**src/rtl/e906_bht_sram_ctrl.sv**
```systemverilog
// e906_bht_sram_ctrl
// Sequencer/arbiter in front of one BHT single-port SRAM macro. Shares the
// array between IFU predict reads and BJU update writes (one-entry write
// buffer) and walks the whole array with INIT_VAL after reset or invalidate.
// Every SRAM pin is registered, so the macro performs the operation at the
// edge after the one that sets the pins. pred_gnt is registered alongside the
// pins (high in the cycle the read is on the pins); pred_rvld follows it by
// one cycle with SRAM Q passed straight through.
//
// Optional feature: define E906_BHT_RD_WR_BYPASS_EN to merge a still-buffered
// write into read data when the read index matches the buffered index.
//
// state | meaning
// INIT  | init walk, one INIT_VAL word per cycle, requests blocked
// RUN   | arbitrate predict reads against buffered update writes
module e906_bht_sram_ctrl #(
    parameter int                    ADDR_WIDTH = 9,
    parameter int                    DATA_WIDTH = 16,
    parameter logic [DATA_WIDTH-1:0] INIT_VAL   = 16'h5555
) (
    input  logic                  forever_cpuclk,
    input  logic                  cpurst_b,
    input  logic                  bht_inv_req,
    output logic                  bht_init_busy,
    input  logic                  pred_req,
    input  logic [ADDR_WIDTH-1:0] pred_idx,
    output logic                  pred_gnt,
    output logic                  pred_rvld,
    output logic [DATA_WIDTH-1:0] pred_rdata,
    input  logic                  upd_vld,
    input  logic [ADDR_WIDTH-1:0] upd_idx,
    input  logic [DATA_WIDTH-1:0] upd_wdata,
    input  logic [DATA_WIDTH-1:0] upd_mask,
    output logic                  upd_rdy,
    output logic [ADDR_WIDTH-1:0] sram_a,
    output logic                  sram_cen,
    output logic                  sram_gwen,
    output logic [DATA_WIDTH-1:0] sram_wen,
    output logic [DATA_WIDTH-1:0] sram_d,
    input  logic [DATA_WIDTH-1:0] sram_q
);

    localparam logic [0:0]            ST_INIT  = 1'b0;
    localparam logic [0:0]            ST_RUN   = 1'b1;
    localparam logic [ADDR_WIDTH-1:0] LAST_IDX = {ADDR_WIDTH{1'b1}};

    logic [0:0]            r_state;
    logic [ADDR_WIDTH-1:0] r_init_cnt;
    logic                  r_busy;
    logic                  r_buf_full;
    logic [ADDR_WIDTH-1:0] r_buf_idx;
    logic [DATA_WIDTH-1:0] r_buf_data;
    logic [DATA_WIDTH-1:0] r_buf_mask;
    logic [ADDR_WIDTH-1:0] r_sram_a;
    logic                  r_sram_cen;
    logic                  r_sram_gwen;
    logic [DATA_WIDTH-1:0] r_sram_wen;
    logic [DATA_WIDTH-1:0] r_sram_d;
    logic                  r_pred_gnt;
    logic                  r_pred_rvld;

    logic w_init_wr;
    logic w_run;
    logic w_drain;
    logic w_read;
    logic w_upd_rdy;
    logic w_upd_acc;

    // Arbitration: a new update arriving while the buffer is full forces the
    // drain ahead of reads, otherwise reads win and the buffer drains when idle.
    // The cycle after the walk ends (busy still high) is left idle.
    always_comb begin
        w_init_wr = (r_state == ST_INIT) && !bht_inv_req;
        w_run     = (r_state == ST_RUN) && !r_busy && !bht_inv_req;
        w_drain   = w_run && r_buf_full && (upd_vld || !pred_req);
        w_read    = w_run && pred_req && !(r_buf_full && upd_vld);
        w_upd_rdy = w_run && (!r_buf_full || w_drain);
        w_upd_acc = upd_vld && w_upd_rdy;
    end

    // State, init walk counter and busy flag; invalidate always restarts at 0.
    always_ff @(posedge forever_cpuclk or negedge cpurst_b) begin
        if (!cpurst_b) begin
            r_state    <= ST_INIT;
            r_init_cnt <= '0;
            r_busy     <= 1'b1;
        end else begin
            r_busy <= bht_inv_req || (r_state == ST_INIT);
            if (bht_inv_req) begin
                r_state    <= ST_INIT;
                r_init_cnt <= '0;
            end else if (r_state == ST_INIT) begin
                r_init_cnt <= r_init_cnt + ADDR_WIDTH'(1);
                if (r_init_cnt == LAST_IDX) begin
                    r_state <= ST_RUN;
                end
            end
        end
    end

    // One-entry update buffer; load and drain may coincide (new entry wins).
    always_ff @(posedge forever_cpuclk or negedge cpurst_b) begin
        if (!cpurst_b) begin
            r_buf_full <= 1'b0;
            r_buf_idx  <= '0;
            r_buf_data <= '0;
            r_buf_mask <= '0;
        end else if (bht_inv_req) begin
            r_buf_full <= 1'b0;
        end else if (w_upd_acc) begin
            r_buf_full <= 1'b1;
            r_buf_idx  <= upd_idx;
            r_buf_data <= upd_wdata;
            r_buf_mask <= upd_mask;
        end else if (w_drain) begin
            r_buf_full <= 1'b0;
        end
    end

    // Registered SRAM pins plus the read grant/valid pipeline.
    always_ff @(posedge forever_cpuclk or negedge cpurst_b) begin
        if (!cpurst_b) begin
            r_sram_a    <= '0;
            r_sram_cen  <= 1'b1;
            r_sram_gwen <= 1'b1;
            r_sram_wen  <= '1;
            r_sram_d    <= '0;
            r_pred_gnt  <= 1'b0;
            r_pred_rvld <= 1'b0;
        end else begin
            r_pred_gnt  <= w_read;
            r_pred_rvld <= r_pred_gnt;
            r_sram_cen  <= 1'b1;
            r_sram_gwen <= 1'b1;
            r_sram_wen  <= '1;
            if (w_init_wr) begin
                r_sram_cen  <= 1'b0;
                r_sram_gwen <= 1'b0;
                r_sram_wen  <= '0;
                r_sram_a    <= r_init_cnt;
                r_sram_d    <= INIT_VAL;
            end else if (w_drain) begin
                r_sram_cen  <= 1'b0;
                r_sram_gwen <= 1'b0;
                r_sram_wen  <= ~r_buf_mask;
                r_sram_a    <= r_buf_idx;
                r_sram_d    <= r_buf_data;
            end else if (w_read) begin
                r_sram_cen  <= 1'b0;
                r_sram_a    <= pred_idx;
            end
        end
    end

`ifdef E906_BHT_RD_WR_BYPASS_EN
    logic                  r_byp_hit;
    logic [DATA_WIDTH-1:0] r_byp_data;
    logic [DATA_WIDTH-1:0] r_byp_mask;

    // Snapshot the buffer while the read is on the pins: anything buffered
    // then cannot have reached the array before the read executes.
    always_ff @(posedge forever_cpuclk or negedge cpurst_b) begin
        if (!cpurst_b) begin
            r_byp_hit  <= 1'b0;
            r_byp_data <= '0;
            r_byp_mask <= '0;
        end else if (r_pred_gnt) begin
            r_byp_hit  <= r_buf_full && (r_buf_idx == r_sram_a);
            r_byp_data <= r_buf_data;
            r_byp_mask <= r_buf_mask;
        end
    end

    // Read data: raw Q or Q merged with the matching buffered write.
    always_comb begin
        pred_rdata = '0;
        if (r_pred_rvld) begin
            pred_rdata = r_byp_hit ? ((r_byp_data & r_byp_mask) | (sram_q & ~r_byp_mask))
                                   : sram_q;
        end
    end
`else
    // Read data: raw Q; a still-buffered write to the same index is not seen.
    always_comb begin
        pred_rdata = r_pred_rvld ? sram_q : '0;
    end
`endif

    assign bht_init_busy = r_busy;
    assign pred_gnt      = r_pred_gnt;
    assign pred_rvld     = r_pred_rvld;
    assign upd_rdy       = w_upd_rdy;
    assign sram_a        = r_sram_a;
    assign sram_cen      = r_sram_cen;
    assign sram_gwen     = r_sram_gwen;
    assign sram_wen      = r_sram_wen;
    assign sram_d        = r_sram_d;

endmodule
```
**config.mk**
```make
export PLATFORM = ihp-sg13g2
export DESIGN_NAME = e906_bht_sram_ctrl
export DESIGN_NICKNAME = d
export VERILOG_FILES = /design/src/rtl/e906_bht_sram_ctrl.sv
export SDC_FILE = /design/constraint.sdc
export NUM_CORES = 1
export LEC_CHECK = 0
export BUFFER_PORTS_ARGS = -buffer_cell sg13g2_buf_2
export CAP_MARGIN = 25
export CORE_MARGIN = 22
export CORE_UTILIZATION = 47
export CTS_BUF_LIST = sg13g2_buf_16
export CTS_CLUSTER_DIAMETER = 100
export DETAILED_ROUTE_END_ITERATION = 8
export PLACE_DENSITY = 0.77
export SETUP_SLACK_MARGIN = 0.05
export SLEW_MARGIN = 20
export SYNTH_ARGS = -nofsm -noshare
export SYNTH_HDL_FRONTEND = slang
export SYNTH_SLANG_ARGS = --single-unit
export TNS_END_PERCENT = 5
```
**constraint.sdc**
```tcl
create_clock -name forever_cpuclk -period 1.1 [get_ports forever_cpuclk]
set_input_delay 0.22 -clock forever_cpuclk [delete_from_list [all_inputs] [get_ports forever_cpuclk]]
set_output_delay 0.22 -clock forever_cpuclk [all_outputs]
set_load 0.05 [all_outputs]
```
**ihp-sg13g2_excerpts/config.mk**
```make
# Excerpt of ihp-sg13g2/config.mk
# A value set with ?= is a default, which the design's own settings replace.
export DONT_USE_CELLS += \
sg13g2_lgcp_1 \
sg13g2_sighold \
sg13g2_slgcp_1 \
sg13g2_dfrbp_2
export IO_PLACER_V ?= Metal2
export IO_PLACER_H ?= Metal3
export CORE_MARGIN ?= 17.5
export PLACE_DENSITY ?= 0.65
export MIN_ROUTING_LAYER    ?= Metal2
export MAX_ROUTING_LAYER    ?= Metal5
```
**ihp-sg13g2_excerpts/tech.lef**
```lef
# Excerpt of ihp-sg13g2/lef/sg13g2_tech.lef
LAYER Metal2
  TYPE ROUTING ;
  DIRECTION VERTICAL ;
  PITCH 0.48 ;
  WIDTH 0.20 ;
END Metal2
LAYER Metal3
  TYPE ROUTING ;
  DIRECTION HORIZONTAL ;
  PITCH 0.42 ;
  WIDTH 0.20 ;
END Metal3
LAYER Metal4
  TYPE ROUTING ;
  DIRECTION VERTICAL ;
  PITCH 0.48 ;
  WIDTH 0.20 ;
END Metal4
LAYER Metal5
  TYPE ROUTING ;
  DIRECTION HORIZONTAL ;
  PITCH 0.42 ;
  WIDTH 0.20 ;
END Metal5
# Excerpt of ihp-sg13g2/lef/sg13g2_stdcell.lef
SITE CoreSite
  CLASS CORE ;
  SIZE 0.48 BY 3.78 ;
END CoreSite
```
**ihp-sg13g2_excerpts/setRC.tcl**
```tcl
# Excerpt of ihp-sg13g2/setRC.tcl
# Resistance in kohm and capacitance in pF, per um of wire. Final timing uses extracted values instead.
set_layer_rc -layer Metal2 -resistance 2.53519E-03 -capacitance 1.69121E-04
set_layer_rc -layer Metal3 -resistance 1.54329E-03 -capacitance 1.82832E-04
set_layer_rc -layer Metal4 -resistance 6.31424E-04 -capacitance 1.66454E-04
set_layer_rc -layer Metal5 -resistance 6.84051E-04 -capacitance 8.57431E-05
set_wire_rc -signal -resistance 2.07259E-03 -capacitance 1.73072E-04
set_wire_rc -clock -resistance 2.48603E-03 -capacitance 1.44812E-04
```
**ihp-sg13g2_excerpts/cells.lib**
```liberty
/* An excerpt, not the whole library; the values are those that the flow read. It holds, for a
   selection of cell families, the type with the most instances after synthesis of the first run.
   Some cells of the worst setup path after layout of the first run are included. Some of that
   path's arcs have their delay table, with only the index points near the path's slews and loads.
   Further tables are examples, with their first few index points only. Other cells, attributes and
   tables are omitted. */
/* ihp-sg13g2/lib/sg13g2_stdcell_typ_1p20V_25C.lib */
library (sg13g2_stdcell_typ_1p20V_25C) {
  delay_model : table_lookup;
  capacitive_load_unit (1,pf);
  leakage_power_unit : "1pW";
  time_unit : "1ns";
  voltage_unit : "1V";
  input_threshold_pct_fall : 50;
  input_threshold_pct_rise : 50;
  nom_temperature : 25;
  nom_voltage : 1.2;
  output_threshold_pct_fall : 50;
  output_threshold_pct_rise : 50;
  slew_lower_threshold_pct_fall : 20;
  slew_lower_threshold_pct_rise : 20;
  slew_upper_threshold_pct_fall : 80;
  slew_upper_threshold_pct_rise : 80;
  operating_conditions (sg13g2_stdcell_typ_1p20V_25C) {
    process : 1;
    temperature : 25;
    voltage : 1.2;
  }
  power_lut_template (POWER_7x7ds1) {
    variable_1 : input_transition_time;
    variable_2 : total_output_net_capacitance;
  }
  lu_table_template (TIMING_DELAY_7x7ds1) {
    variable_1 : input_net_transition;
    variable_2 : total_output_net_capacitance;
  }
  power_lut_template (passive_POWER_7x1ds1) {
    variable_1 : input_transition_time;
  }
  cell (sg13g2_a21o_1) {
    area : 12.7008;
    cell_leakage_power : 158.296;
    pin (X) {
      direction : "output";
      function : "((A1*A2)+B1)";
    }
    pin (A1) {
      direction : "input";
      capacitance : 0.00271758;
    }
    pin (A2) {
      direction : "input";
      capacitance : 0.00280734;
    }
    pin (B1) {
      direction : "input";
      capacitance : 0.00263163;
    }
  }
  cell (sg13g2_buf_8) {
    area : 23.5872;
    pin (X) {
      direction : "output";
      function : "A";
      timing () {
        related_pin : "A";
        timing_sense : positive_unate;
        timing_type : combinational;
        cell_rise (TIMING_DELAY_7x7ds1) {
          index_1 ("0.0966, 0.174");
          index_2 ("0.001, 0.1872");
          values ( \
            "0.0936785, 0.167695", \
            "0.118276, 0.194256" \
          );
        }
      }
    }
    pin (A) {
      direction : "input";
      capacitance : 0.00856578;
    }
  }
  cell (sg13g2_dfrbpq_1) {
    area : 48.9888;
    cell_leakage_power : 510.516;
    pin (Q) {
      direction : "output";
      function : "IQ";
    }
    pin (CLK) {
      direction : "input";
      capacitance : 0.00276968;
      internal_power () {
        rise_power (passive_POWER_7x1ds1) {
          index_1 ("0.0186, 0.0966");
          values ( \
            "0.0110468, 0.0106605" \
          );
        }
      }
    }
    pin (D) {
      direction : "input";
      capacitance : 0.00141962;
    }
    pin (RESET_B) {
      direction : "input";
      capacitance : 0.00508666;
    }
    ff (IQ,IQN) {
      clear : "RESET_B'";
      clocked_on : "CLK";
      next_state : "D";
    }
  }
  cell (sg13g2_dfrbpq_2) {
    area : 50.8032;
    pin (Q) {
      direction : "output";
      function : "IQ";
      timing () {
        related_pin : "CLK";
        timing_sense : non_unate;
        timing_type : rising_edge;
        cell_rise (TIMING_DELAY_7x7ds1) {
          index_1 ("0.0186, 0.0966");
          index_2 ("0.001, 0.0468, 0.078");
          values ( \
            "0.167479, 0.239245, 0.282804", \
            "0.205028, 0.276785, 0.320311" \
          );
        }
      }
    }
    pin (CLK) {
      direction : "input";
      capacitance : 0.00277906;
    }
    pin (D) {
      direction : "input";
      capacitance : 0.00142328;
    }
    pin (RESET_B) {
      direction : "input";
      capacitance : 0.00513072;
    }
    ff (IQ,IQN) {
      clear : "RESET_B'";
      clocked_on : "CLK";
      next_state : "D";
    }
  }
  cell (sg13g2_mux2_1) {
    area : 18.144;
    cell_leakage_power : 246.339;
    pin (X) {
      direction : "output";
      function : "(!S*A0)+(S*A1)";
      internal_power () {
        related_pin : "S";
        rise_power (POWER_7x7ds1) {
          index_1 ("0.0186, 0.0966, 0.174");
          index_2 ("0.001, 0.0234");
          values ( \
            "0.00907677, 0.00945737", \
            "0.00898543, 0.00934673", \
            "0.00895423, 0.00924473" \
          );
        }
      }
    }
    pin (A0) {
      direction : "input";
      capacitance : 0.00278055;
    }
    pin (A1) {
      direction : "input";
      capacitance : 0.00288461;
    }
    pin (S) {
      direction : "input";
      capacitance : 0.00505031;
    }
  }
  cell (sg13g2_nand2_1) {
    area : 7.2576;
    cell_leakage_power : 81.2456;
    pin (Y) {
      direction : "output";
      function : "!(A*B)";
    }
    pin (A) {
      direction : "input";
      capacitance : 0.00288593;
    }
    pin (B) {
      direction : "input";
      capacitance : 0.00297812;
    }
  }
  cell (sg13g2_nor2_1) {
    area : 7.2576;
    cell_leakage_power : 82.9235;
    pin (Y) {
      direction : "output";
      function : "!(A+B)";
    }
    pin (A) {
      direction : "input";
      capacitance : 0.00304068;
    }
    pin (B) {
      direction : "input";
      capacitance : 0.00291906;
    }
  }
  cell (sg13g2_nor2b_2) {
    area : 12.7008;
    pin (Y) {
      direction : "output";
      function : "!(A+!B_N)";
      timing () {
        related_pin : "B_N";
        timing_sense : positive_unate;
        timing_type : combinational;
        cell_rise (TIMING_DELAY_7x7ds1) {
          index_1 ("0.0186, 0.0966");
          index_2 ("0.001, 0.0468, 0.078");
          values ( \
            "0.0785573, 0.213982, 0.30378", \
            "0.116584, 0.252127, 0.34221" \
          );
        }
      }
    }
    pin (A) {
      direction : "input";
      capacitance : 0.00567165;
    }
    pin (B_N) {
      direction : "input";
      capacitance : 0.00268047;
    }
  }
  cell (sg13g2_o21ai_1) {
    area : 9.072;
    pin (Y) {
      direction : "output";
      function : "!((A1+A2)*B1)";
      timing () {
        related_pin : "A2";
        timing_sense : negative_unate;
        timing_type : combinational;
        cell_rise (TIMING_DELAY_7x7ds1) {
          index_1 ("0.0186, 0.0966, 0.174");
          index_2 ("0.001, 0.0234");
          values ( \
            "0.0584838, 0.216364", \
            "0.0878974, 0.251992", \
            "0.108542, 0.286795" \
          );
        }
      }
    }
    pin (A1) {
      direction : "input";
      capacitance : 0.00337155;
    }
    pin (A2) {
      direction : "input";
      capacitance : 0.0033406;
    }
    pin (B1) {
      direction : "input";
      capacitance : 0.00320963;
    }
  }
}
```
* The excerpt's cells in the synthesized netlist of the first run
** Cells by type
- dfrbpq_1 :: count 98, total area 4800.9 um^2
- nand2_1 :: count 48, total area 348.4 um^2
- mux2_1 :: count 47, total area 852.8 um^2
- nor2_1 :: count 29, total area 210.5 um^2
- a21o_1 :: count 26, total area 330.2 um^2
- o21ai_1 :: count 7, total area 63.5 um^2
- buf_8 :: count 5, total area 117.9 um^2
- nor2b_2 :: count 1, total area 12.7 um^2
- types not in the excerpt (18) :: count 116, total area 1061.4 um^2
- total :: count 377, total area 7798.3 um^2

* Slew, load and delay along the final worst setup path of the first run
With extracted wires. A load is pins plus wire; the timer also models wire resistance, so a delay can differ from the table's value at that load.
** Launch
- Kind :: register to register
- Launch clock arrival :: 0.2126 ns
** Arc by arc
- dfrbpq_2 :: arc CLK to Q, edges rise to rise, wire delay to the input 0.0000 ns, slew at the input 0.0248 ns, fanout 4, load capacitance 0.0222 pF, arc delay 0.2036 ns, output arrival 0.4162 ns
- nor2b_2 :: arc B_N to Y, edges rise to rise, wire delay to the input 0.0001 ns, slew at the input 0.0570 ns, fanout 4, load capacitance 0.0163 pF, arc delay 0.1426 ns, output arrival 0.5589 ns
- and4_2 :: arc A to X, edges rise to rise, wire delay to the input 0.0001 ns, slew at the input 0.0850 ns, fanout 3, load capacitance 0.0312 pF, arc delay 0.2349 ns, output arrival 0.7939 ns
- buf_8 :: arc A to X, edges rise to rise, wire delay to the input 0.0003 ns, slew at the input 0.0971 ns, fanout 5, load capacitance 0.0324 pF, arc delay 0.1061 ns, output arrival 0.9003 ns
- mux2_1 :: arc S to X, edges rise to fall, wire delay to the input 0.0007 ns, slew at the input 0.0320 ns, fanout 1, load capacitance 0.0050 pF, arc delay 0.1562 ns, output arrival 1.0572 ns
- o21ai_1 :: arc A2 to Y, edges fall to rise, wire delay to the input 0.0000 ns, slew at the input 0.0402 ns, fanout 1, load capacitance 0.0069 pF, arc delay 0.1083 ns, output arrival 1.1656 ns
** End of the path
- Data arrival time :: 1.1657 ns
- Required time :: 1.1742 ns
- Slack :: 0.0085 ns

==> flow_summary_export.csv, run 1 <==
group,metric,value,unit
run_status,status,"finished with violations",
run_status,violations,"fanout limit",
global_route,grt_pass1_vias,3364,
yosys,ys_seq_area_share,61.56,%
timing,clock.fmax,0.9162,GHz
finish,final_layout_size_suffix_gt1_share,36.79,%
drt,drc,0,
drt,drt-total-wl,16570,um
floorplan,die_x,172.8,um
timing,holdWs,0.1889,ns
pwr,powerDensity,805.3,mW/mm^2
critical_path,cp-start-kind,"register",
drt,post_drt_wl_per_cell,28.61,um
timing,final.setup_skew,0.006243,ns
finish,n_antenna_cell,0,
pwr,power,8.544,mW
finish,final_common_cell,"buf_2",
critical_path,critical_path_class,"register to register",
floorplan,start_util,48.60,%
floorplan,rows,33,
placement,hpwl,13080,um
yosys,syn_inst,377,
timing,drv_fanout,1,
cts,ctsRootBufferMaster,"buf_16",
timing,relSlewSlack,90.02,%
finish,syn2layout_area_growth,36.06,%
cts,path_clk_slew,0.02,ns
drt,ant_nets,0,
critical_path,critical_path_arrival,1.17,ns
cts,cts.sinks,98,
yosys,ys_types,26,
yosys,yosys_warnings,1,
global_route,grt.total_usage,7.238,%
finish,nNetsFinal,638,
cts,cts_tree,"done",
yosys,synth_seq_cells,98,
yosys,syn-num-nets,448,
timing,setup_viol,0,
cts,clockBufferDepth,2,
finish,final_cell_area,0.01061,mm^2
placement,place_congestion,0.5809,
cts,insertion_delay,0.21,ns
floorplan,n_tap_cell,0,
cts,cts_htree_levels,4,
floorplan,die_h,172.8,um
finish,final_cell_mix,"buf_2 (142), dfrbpq_1 (94), mux2_1 (47)",
placement,port_buffers,133,
drt,drt_pass1_iterations,4,
critical_path,cp_max_fo,5,
timing,final_max_slew_viol_count,0,
yosys,syn_avg_cell_area,20.69,um^2
drt,viasPerCell,5.591,
floorplan,dieArea,0.02986,mm^2
cts,cts_inserted_buffers,17,
job,drv_cap,0,
critical_path,r2r_slack,0.009,ns
floorplan,ios,134,
critical_path,worstPathRequired,1.17,ns
timing,period_minus_slack,1.091,ns
global_route,grt_max_degree,17,
worst_hold_path,hold_path_class,"input port to register",
global_route,grt_pass1_wl,24310,um
global_route,antenna_found_initial,0,
global_route,grt_overflow,0,
timing,worst_pin_slew,0.2504,ns
timing,rsz0062_at_grt,"yes",
critical_path,setup.worst_path.end_class,"register",
pwr,ir_worst_vdd,11.97,mV
drt,vias,3237,
yosys,syn-cell-area,0.007798,mm^2
yosys,synth_ff_type,"dfrbpq_1",
cts,ctsHoldBuffers,0,
placement,postPlaceCellArea,0.009284,mm^2
drt,drt-initial-drc-count,160,
floorplan,placeableCoreArea,0.01605,mm^2
timing,setup-tns-final,0,ns
timing,fin_crit_sh,99.23,%
pwr,power_leakage,436.5,nW
timing,final-hold-violation-count,0,
[state kept, by name (all words and copies together) (netlist names)]
register	cells
sram_wen	16
pred_gnt	1
r_buf_mask	16
r_init_cnt	9
r_buf_idx	9
r_state	1
pred_rvld	1
r_buf_data	16
bht_init_busy	1
sram_gwen	1
sram_a	9
sram_d	16
r_buf_full	1
sram_cen	1
[layout make-up]
type,count,area [um^2]
fill,732,5436
sequential,98,4808
multi-input combinational,230,2664
timing repair buffer,196,2152
clock buffer,17,771.1
inverter,24,139.7
clock inverter,14,76.20
[final timing paths]
path                           from           end  cells past startpoint
min                        pred_req      pred_gnt                      2
max                         r_state     sram_a[4]                      5
min reg2reg                pred_gnt     pred_rvld                      0
min in group asynchronous  cpurst_b  r_buf_idx[3]                      2
max in group asynchronous  cpurst_b    sram_d[10]                      3
max reg2reg                 r_state     sram_a[4]                      5
[Yosys cell counts (7+ instances only)]
cell,count,share of area [%]
buf_1,12,1.1
dfrbpq_1,98,62
nand2_1,48,4.5
inv_1,24,1.7
xnor2_1,8,1.5
o21ai_1,7,0.81
nor2_1,29,2.7
and2_1,19,2.2
nand3_1,11,1.3
a21o_1,26,4.2
a21oi_1,9,1.0
mux2_1,47,11
[cells by family (layout without fill, tap and decap cells)]
kind of cell | after synthesis | after routing | share of synthesized area, %
AND/OR/NAND/NOR | 130 | 130 | 13.77
flip-flops | 98 | 98 | 61.56
buffers and inverters | 49 | 251 | 5.584
multiplexers | 47 | 47 | 10.94
AO/OA/AOI/OAI | 45 | 45 | 6.654
XOR/XNOR | 8 | 8 | 1.489
[critical path: stages (launching register included)]
cell and delay (ns):
dfrbpq_2 0.20, nor2b_2 0.14, and4_2 0.23, buf_8 0.11
mux2_1 0.16, o21ai_1 0.11
[timing repair]
item                                    in CTS  in global routing
gates resized for setup                      6                 63
setup buffers                                1                  2
endpoints found under the setup margin      23                 83
pin swaps                                    1                 15
[per-layer routing]
layer | GRT usage [%] | wire length (um) | vias up
Metal1 | - | - | 1716
Metal2 | 18.96 | 9499 | 1467
Metal3 | 10.95 | 6890 | 52
Metal4 | 0 | 174 | 2
Metal5 | 0 | 3 | -
[power breakdown]
group          switching [mW]  internal, mW
clock network            1.05          2.27
logic                   0.218         0.151
registers              0.0209          4.83
[through the flow]
step,std cells,setup WS [ns],utilization [%]
6_report,579,0.008508,66.12
5_1_grt,579,-0.04084,66.12
4_1_cts,577,0.01592,63.32
3_5_place_dp,545,-0.01784,57.86
3_3_place_gp,545,0.02836,57.86
2_1_floorplan,377,0.04279,-
Note: power is estimated with default switching activity, not from simulation.
==> run 2, diff against run 1 <==
--- a/config.mk
+++ b/config.mk
@@ -5,6 +5,7 @@
 export SDC_FILE = /design/constraint.sdc
 export NUM_CORES = 1
 export LEC_CHECK = 0
+export ABC_AREA = 1
 export BUFFER_PORTS_ARGS = -buffer_cell sg13g2_buf_2
 export CAP_MARGIN = 25
 export CORE_MARGIN = 22
@@ -12,7 +13,7 @@
 export CTS_BUF_LIST = sg13g2_buf_16
 export CTS_CLUSTER_DIAMETER = 100
 export DETAILED_ROUTE_END_ITERATION = 8
-export PLACE_DENSITY = 0.77
+export PLACE_DENSITY = 0.78
 export SETUP_SLACK_MARGIN = 0.05
 export SLEW_MARGIN = 20
 export SYNTH_ARGS = -nofsm -noshare
==> run 2 against run 1 <==
The flow finishes with violations (fanout limit, setup timing); critical path depth is 1 higher; combinational power is 40% higher; area after synthesis fell by 2.8%; non-clock buffer count grew 9; worst setup slack worse by 0.013 ns; flip-flop and latch count did not move; total power rose by 2.2%; final cell count grew 7.8%; fmax fell by 1.2%; via count grew 3.9%; clock skew down 0.0013 ns; sequential share of layout area grew 0.93 points; critical endpoint is now upd_rdy; largest power group unchanged; highest routed layer unchanged.
==> flow_summary_export.csv, run 2 <==
group,metric,value,unit
floorplan,die_x,171.0,um
critical_path,r2r_start,"r_state",
critical_path,cp-start-kind,"register",
yosys,yosys_warnings,1,
yosys,syn_avg_cell_area,18.76,um^2
yosys,yosysMostFrequentCell,"dfrbpq_1",
critical_path,crit-reg2reg-capture,"sram_a[6]",
critical_path,setup.worst_path.end_class,"primary output",
cts,ctsHoldBuffers,0,
cts,cts_inserted_buffers,17,
pwr,sw_frac_of_total,16.37,%
drt,drt-initial-drc-count,154,
placement,hpwl,13050,um
floorplan,ios,134,
finish,final_util,65.78,%
timing,rsz0062_at_grt,"yes",
worst_hold_path,hold_depth,3,
timing,final_max_slew_viol_count,0,
cts,cts.sinks,98,
pwr,p_switching,1.429,mW
yosys,ys_seq_area_share,63.35,%
cts,ctsRootBufferMaster,"buf_16",
timing,fin_crit_sh,100.4,%
floorplan,n_tap_cell,0,
drt,drt_pass1_iterations,4,
floorplan,die_h,171.0,um
yosys,yosys.area.top_type_share,63.35,%
global_route,antenna_found_initial,0,
timing,setup_viol,1,
critical_path,critical_path_arrival,0.88,ns
yosys,netlist_top_cells_count,"dfrbpq_1 (98), inv_1 (70), nand2_1 (53), o21ai_1 (42), mux2_1 (33)",
timing,final-hold-violation-count,0,
timing,drv_fanout,1,
drt,viasPerCell,5.391,
pwr,power,8.732,mW
critical_path,cp_slowest_cell,"dfrbpq_2",
cts,path_clk_slew,0.03,ns
critical_path,crit_chain,"inv_4 > nor2_2 > nand2_2 > buf_2 > a21oi_2 > buf_8",
pwr,power_leakage,424.3,nW
drt,vias,3364,
yosys,ys_types,20,
timing,final.setup_skew,0.004980,ns
floorplan,dieArea,0.02924,mm^2
finish,syn2layout_area_growth,37.20,%
timing,worst_pin_slew,0.2355,ns
finish,final_common_cell,"buf_2",
critical_path,cp_slowest_stage_delay,0.21,ns
pwr,p_seq_share,55.8,%
critical_path,cp_max_fo,3,
timing,period_minus_slack,1.105,ns
run_status,status,"finished with violations",
placement,postPlaceCellArea,0.009321,mm^2
job,drv_cap,0,
global_route,grt_overflow,0,
run_status,violations,"fanout limit, setup timing",
placement,place_congestion,0.6072,
critical_path,r2r_slack,0.01,ns
cts,cts_htree_levels,4,
timing,setup_ws,-0.004633,ns
timing,relSlewSlack,90.61,%
yosys,synth_seq_cells,98,
pwr,powerDensity,839.7,mW/mm^2
pwr,ir_worst_vdd,23.19,mV
yosys,synth_ff_type,"dfrbpq_1",
floorplan,start_util,47.95,%
yosys,syn-num-nets,475,
drt,drc,0,
worst_hold_path,hold_path_class,"input port to register",
drt,ant_nets,0,
worst_hold_path,worstHoldEndpoint,"r_buf_data[11]",
global_route,grt_max_degree,17,
yosys,synth_top_area_cell,"dfrbpq_1",
finish,final_cell_mix,"buf_2 (150), dfrbpq_1 (94), inv_1 (80)",
drt,post_drt_wl_per_cell,26.89,um
critical_path,path_delay_family,"buffers and inverters",
cts,clockBufferDepth,2,
finish,nNetsFinal,683,
finish,n_antenna_cell,0,
pwr,p_comb_share,5.9,%
pwr,p_int,7.302,mW
finish,final_cell_area,0.01040,mm^2
finish,fin_cells,624,
yosys,syn_inst,404,
floorplan,rows,33,
global_route,grt.total_usage,7.622,%
finish,final_layout_size_suffix_gt1_share,34.46,%
critical_path,path_buf_inv,3,
drt,drt-total-wl,16780,um
critical_path,critical_path_class,"register to primary output",
cts,cts_tree,"done",
global_route,grt_pass1_wl,24490,um
floorplan,placeableCoreArea,0.01581,mm^2
timing,holdWs,0.1849,ns
placement,place_inst,586,
timing,clock.fmax,0.9053,GHz
yosys,syn-cell-area,0.007579,mm^2
critical_path,reg2regPathDepth,9,
cts,insertion_delay,0.21,ns
critical_path,worstPathRequired,0.88,ns
placement,port_buffers,133,
yosys,yosys-top-cells-area,"dfrbpq_1 (63%), mux2_1 (7.9%), nand2_1 (5.1%), inv_1 (5.0%), o21ai_1 (5.0%)",
global_route,grt_pass1_vias,3481,
pwr,pwr-share-clk,38.3,%
worst_hold_path,hp-start,"upd_wdata[11]",
==> run 2: cell count changes after synthesis, sizes merged, moves of 5 or more <==
cell / change
a21o: -10
nand2: +7
a21oi: +9
inv: +46
buf: -9
o21ai: +35
nor2: -15
mux2: -14
nor3: +5
nor2b: +15
and2: -19
xnor2: -8
==> run 2: worst max-delay path by stage <==
| stage | startpoint | end | slack, ns | depth (start not counted) |
|---|---|---|---|---|
| floorplan | bht_inv_req | sram_a[6] | 0.04 | 9 |
| global placement | bht_inv_req | sram_a[6] | -0.01 | 9 |
| detailed placement | bht_inv_req | sram_a[6] | -0.05 | 9 |
| CTS | r_state | upd_rdy | 0.003 | 6 |
| global route | r_state | upd_rdy | -0.06 | 6 |
| finish | r_state | upd_rdy | -0.005 | 6 |
==> run 2: kinds of logic after synthesis <==
| logic type | share of synthesized area [%] |
|---|---|
| and+or+nand+nor | 11.99 |
| DFF | 63.35 |
| buffers and inverters | 6.895 |
| AOI/OAI and AO/OA | 9.864 |
| muxes | 7.900 |
==> run 2: routing by layer <==
metal	up-vias	track usage, %	routed length, um
Metal1	1795	-	-
Metal4	2	0	151
Metal5	-	0	2
Metal3	52	12.65	7850
Metal2	1515	18.49	8776
==> run 2: worst reg2reg max path: stages, from the launching register on <==
cell	delay (ns)
dfrbpq_2	0.21
inv_4	0.03
nor2_2	0.07
nand2_2	0.08
nor3_2	0.11
buf_2	0.11
buf_8	0.08
nor2b_1	0.04
nor3_1	0.14
o21ai_1	0.09
==> run 2: cell type report <==
type | count | area [um^2]
clock buffers | 17 | 771.1
clock inverters | 14 | 76.20
fillers | 750 | 5409
inverters | 70 | 391.9
multi-input cells | 220 | 2315
flip-flops and latches | 98 | 4808
repair buffers | 205 | 2036
==> run 2: what timing repair did <==
item                                    in CTS  in global routing
gates cloned                                 0                  0
setup buffers                                4                  3
pin swaps                                    4                  9
resized for setup                           11                 31
endpoints found under the setup margin      43                 57
==> run 2: power groups by stage <==
stage | sequential [mW] | clock [mW] | combinational (mW)
floorplan | 4.98 | 0 | 0.152
global placement | 4.90 | 0 | 0.499
detailed placement | 4.90 | 0 | 0.510
CTS | 4.87 | 3.38 | 0.514
global route | 4.88 | 3.51 | 0.551
finish | 4.87 | 3.34 | 0.517
==> run 2: through the flow <==
stage          setup TNS, ns  setup WS, ns
4_1_cts                    0      0.002605
3_5_place_dp         -0.6881      -0.04676
6_report           -0.004633     -0.004633
3_3_place_gp        -0.01508      -0.01165
5_1_grt              -0.2002      -0.06409
2_1_floorplan              0       0.03942
==> run 3, diff against run 2 <==
--- a/config.mk
+++ b/config.mk
@@ -9,13 +9,12 @@
 export BUFFER_PORTS_ARGS = -buffer_cell sg13g2_buf_2
 export CAP_MARGIN = 25
 export CORE_MARGIN = 22
-export CORE_UTILIZATION = 47
-export CTS_BUF_LIST = sg13g2_buf_16
+export CORE_UTILIZATION = 48
+export CTS_BUF_LIST = sg13g2_buf_8
 export CTS_CLUSTER_DIAMETER = 100
 export DETAILED_ROUTE_END_ITERATION = 8
-export PLACE_DENSITY = 0.78
+export PLACE_DENSITY = 0.79
 export SETUP_SLACK_MARGIN = 0.05
-export SLEW_MARGIN = 20
 export SYNTH_ARGS = -nofsm -noshare
 export SYNTH_HDL_FRONTEND = slang
 export SYNTH_SLANG_ARGS = --single-unit
==> run 3 against run 2 <==
The flow finishes with violations (fanout limit); clock-buffer cell count unchanged; fmax increased by 1.4%; clock power decreased by 39%; first-iteration DRC count decreased by 18%; utilization decreased by 2.1 points; sequential power about the same; non-clock buffer count decreased by 4; final area decreased by 4.3%; combinational power decreased by 3%; wire length decreased by 6.0%; critical path type unchanged; critical endpoint unchanged.
==> flow_summary_export.csv, run 3 (same netlist as run 2, synthesis figures left out) <==
group,metric,value,unit
run_status,status,"finished with violations",
run_status,violations,"fanout limit",
worst_hold_path,hold_path_class,"input port to register",
drt,drt_pass1_iterations,4,
floorplan,ios,134,
cts,ctsRootBufferMaster,"buf_8",
placement,place_inst,584,
floorplan,n_tap_cell,0,
floorplan,die_x,169.7,um
timing,setup_ws,0.01021,ns
critical_path,cp-start-kind,"register",
cts,path_clk_slew,0.03,ns
worst_hold_path,hp-start,"bht_inv_req",
timing,final_max_slew_viol_count,0,
floorplan,die_h,169.7,um
drt,vias,3283,
finish,n_antenna_cell,0,
critical_path,r2r_slack,0.04,ns
timing,relSlewSlack,91.86,%
job,drv_cap,0,
critical_path,cp_max_fo,3,
timing,setup_viol,0,
critical_path,crit-reg2reg-capture,"sram_a[5]",
global_route,antenna_found_initial,0,
drt,drc,0,
global_route,grt_pass1_vias,3466,
critical_path,r2r_start,"r_state",
finish,fin_cells,620,
worst_hold_path,hold_depth,2,
cts,ctsHoldBuffers,0,
finish,final_cell_area,0.009954,mm^2
finish,final_common_cell,"buf_2",
floorplan,dieArea,0.02878,mm^2
critical_path,critical_path_class,"register to primary output",
timing,period_minus_slack,1.090,ns
floorplan,rows,33,
finish,final_layout_size_suffix_gt1_share,32.10,%
drt,ant_nets,0,
worst_hold_path,worstHoldEndpoint,"bht_init_busy",
pwr,powerDensity,743.9,mW/mm^2
timing,fin_crit_sh,99.07,%
timing,rsz0062_at_grt,"yes",
finish,nNetsFinal,679,
timing,worst_pin_slew,0.2041,ns
drt,drt-total-wl,15770,um
placement,place_congestion,0.5262,
cts,insertion_delay,0.23,ns
placement,port_buffers,133,
finish,final_cell_mix,"buf_2 (150), dfrbpq_1 (97), inv_1 (82)",
cts,cts_tree,"done",
drt,metal3_length,6211,um
timing,drv_fanout,1,
cts,clockBufferDepth,2,
critical_path,reg2regPathDepth,10,
drt,viasPerCell,5.295,
drt,metal4WireLength,206,um
timing,final.setup_skew,0.004544,ns
critical_path,worstPathRequired,0.88,ns
cts,cts_htree_levels,4,
cts,cts.sinks,98,
drt,drt-initial-drc-count,127,
pwr,power_leakage,428.8,nW
global_route,grt.total_usage,7.481,%
cts,cts_inserted_buffers,17,
pwr,ir_worst_vdd,18.96,mV
global_route,grt_max_degree,17,
placement,pre_cts_ws,-0.09377,ns
drt,metal2_length,9355,um
floorplan,start_util,48.50,%
critical_path,critical_path_arrival,0.87,ns
global_route,grt_pass1_wl,24090,um
critical_path,setup.worst_path.end_class,"primary output",
placement,postPlaceCellArea,0.009324,mm^2
drt,post_drt_wl_per_cell,25.44,um
timing,clock.fmax,0.9176,GHz
timing,final-hold-violation-count,0,
finish,final_util,63.69,%
global_route,grt_overflow,0,
finish,syn2layout_area_growth,31.34,%
placement,hpwl,12850,um
floorplan,placeableCoreArea,0.01563,mm^2
==> run 3: cell count changes in the layout (fill, tap and decap cells not counted), moves of 2 or more <==
cell	previous run	this run
buf_8	12	29
nor2b_2	3	0
nor2b_1	14	17
inv_1	80	82
dfrbpq_1	94	97
buf_4	11	5
dfrbpq_2	4	1
buf_16	17	1
==> run 3: worst max-delay path, cell delays in order, from the launching register on <==
cell      delay (ns)
dfrbpq_2        0.19
inv_2           0.04
nor2_2          0.07
nand2_2         0.06
buf_1           0.08
a21oi_2         0.09
buf_8           0.11
==> run 3: routing by layer <==
metal	share of wire [%]	vias to the layer above	global-route usage, %
Metal1	-	1792	-
Metal2	59	1451	20.60
Metal3	39	40	10.54
Metal4	1.3	0	0
Metal5	0	-	0
==> run 3: worst max path at each step <==
stage	start	end	cells after the start
2_1_floorplan	bht_inv_req	sram_a[6]	9
3_3_place_gp	bht_inv_req	sram_a[4]	8
3_5_place_dp	bht_inv_req	sram_a[5]	8
4_1_cts	r_state	sram_a[4]	10
5_1_grt	r_state	sram_a[5]	10
6_report	r_state	upd_rdy	6
==> run 3: cell type report <==
| class | instances | area [um^2] |
|---|---|---|
| repair buffers | 201 | 2001 |
| fillers | 764 | 5674 |
| multi-input cells | 220 | 2288 |
| inverters | 70 | 384.7 |
| clock inverters | 14 | 76.20 |
| flip-flops and latches | 98 | 4803 |
| clock buffers | 17 | 401.0 |
==> run 3: where the power goes <==
group / internal [mW] / switching, mW
Combinational: 0.188 / 0.315
Sequential: 4.83 / 0.0273
Clock: 1.16 / 0.878
Total: 6.18 / 1.22
==> run 3: what timing repair did <==
| item | 4_1_cts | 5_1_grt |
|---|---|---|
| pin swaps | 2 | 2 |
| setup buffers | 3 | 2 |
| cloned | 0 | 0 |
| endpoints found under the setup margin | 53 | 75 |
| gates resized for setup | 9 | 11 |
==> run 3: through the flow <==
stage / power, mW / setup TNS (ns) / hold WS [ns]
finish: 7.405 / 0 / 0.1422
CTS: 7.452 / 0 / 0.1289
global route: 7.603 / -0.9685 / 0.1249
floorplan: 5.133 / 0 / 0.2712
detailed placement: 5.407 / -1.545 / 0.2024
global placement: 5.394 / -0.2522 / 0.2000
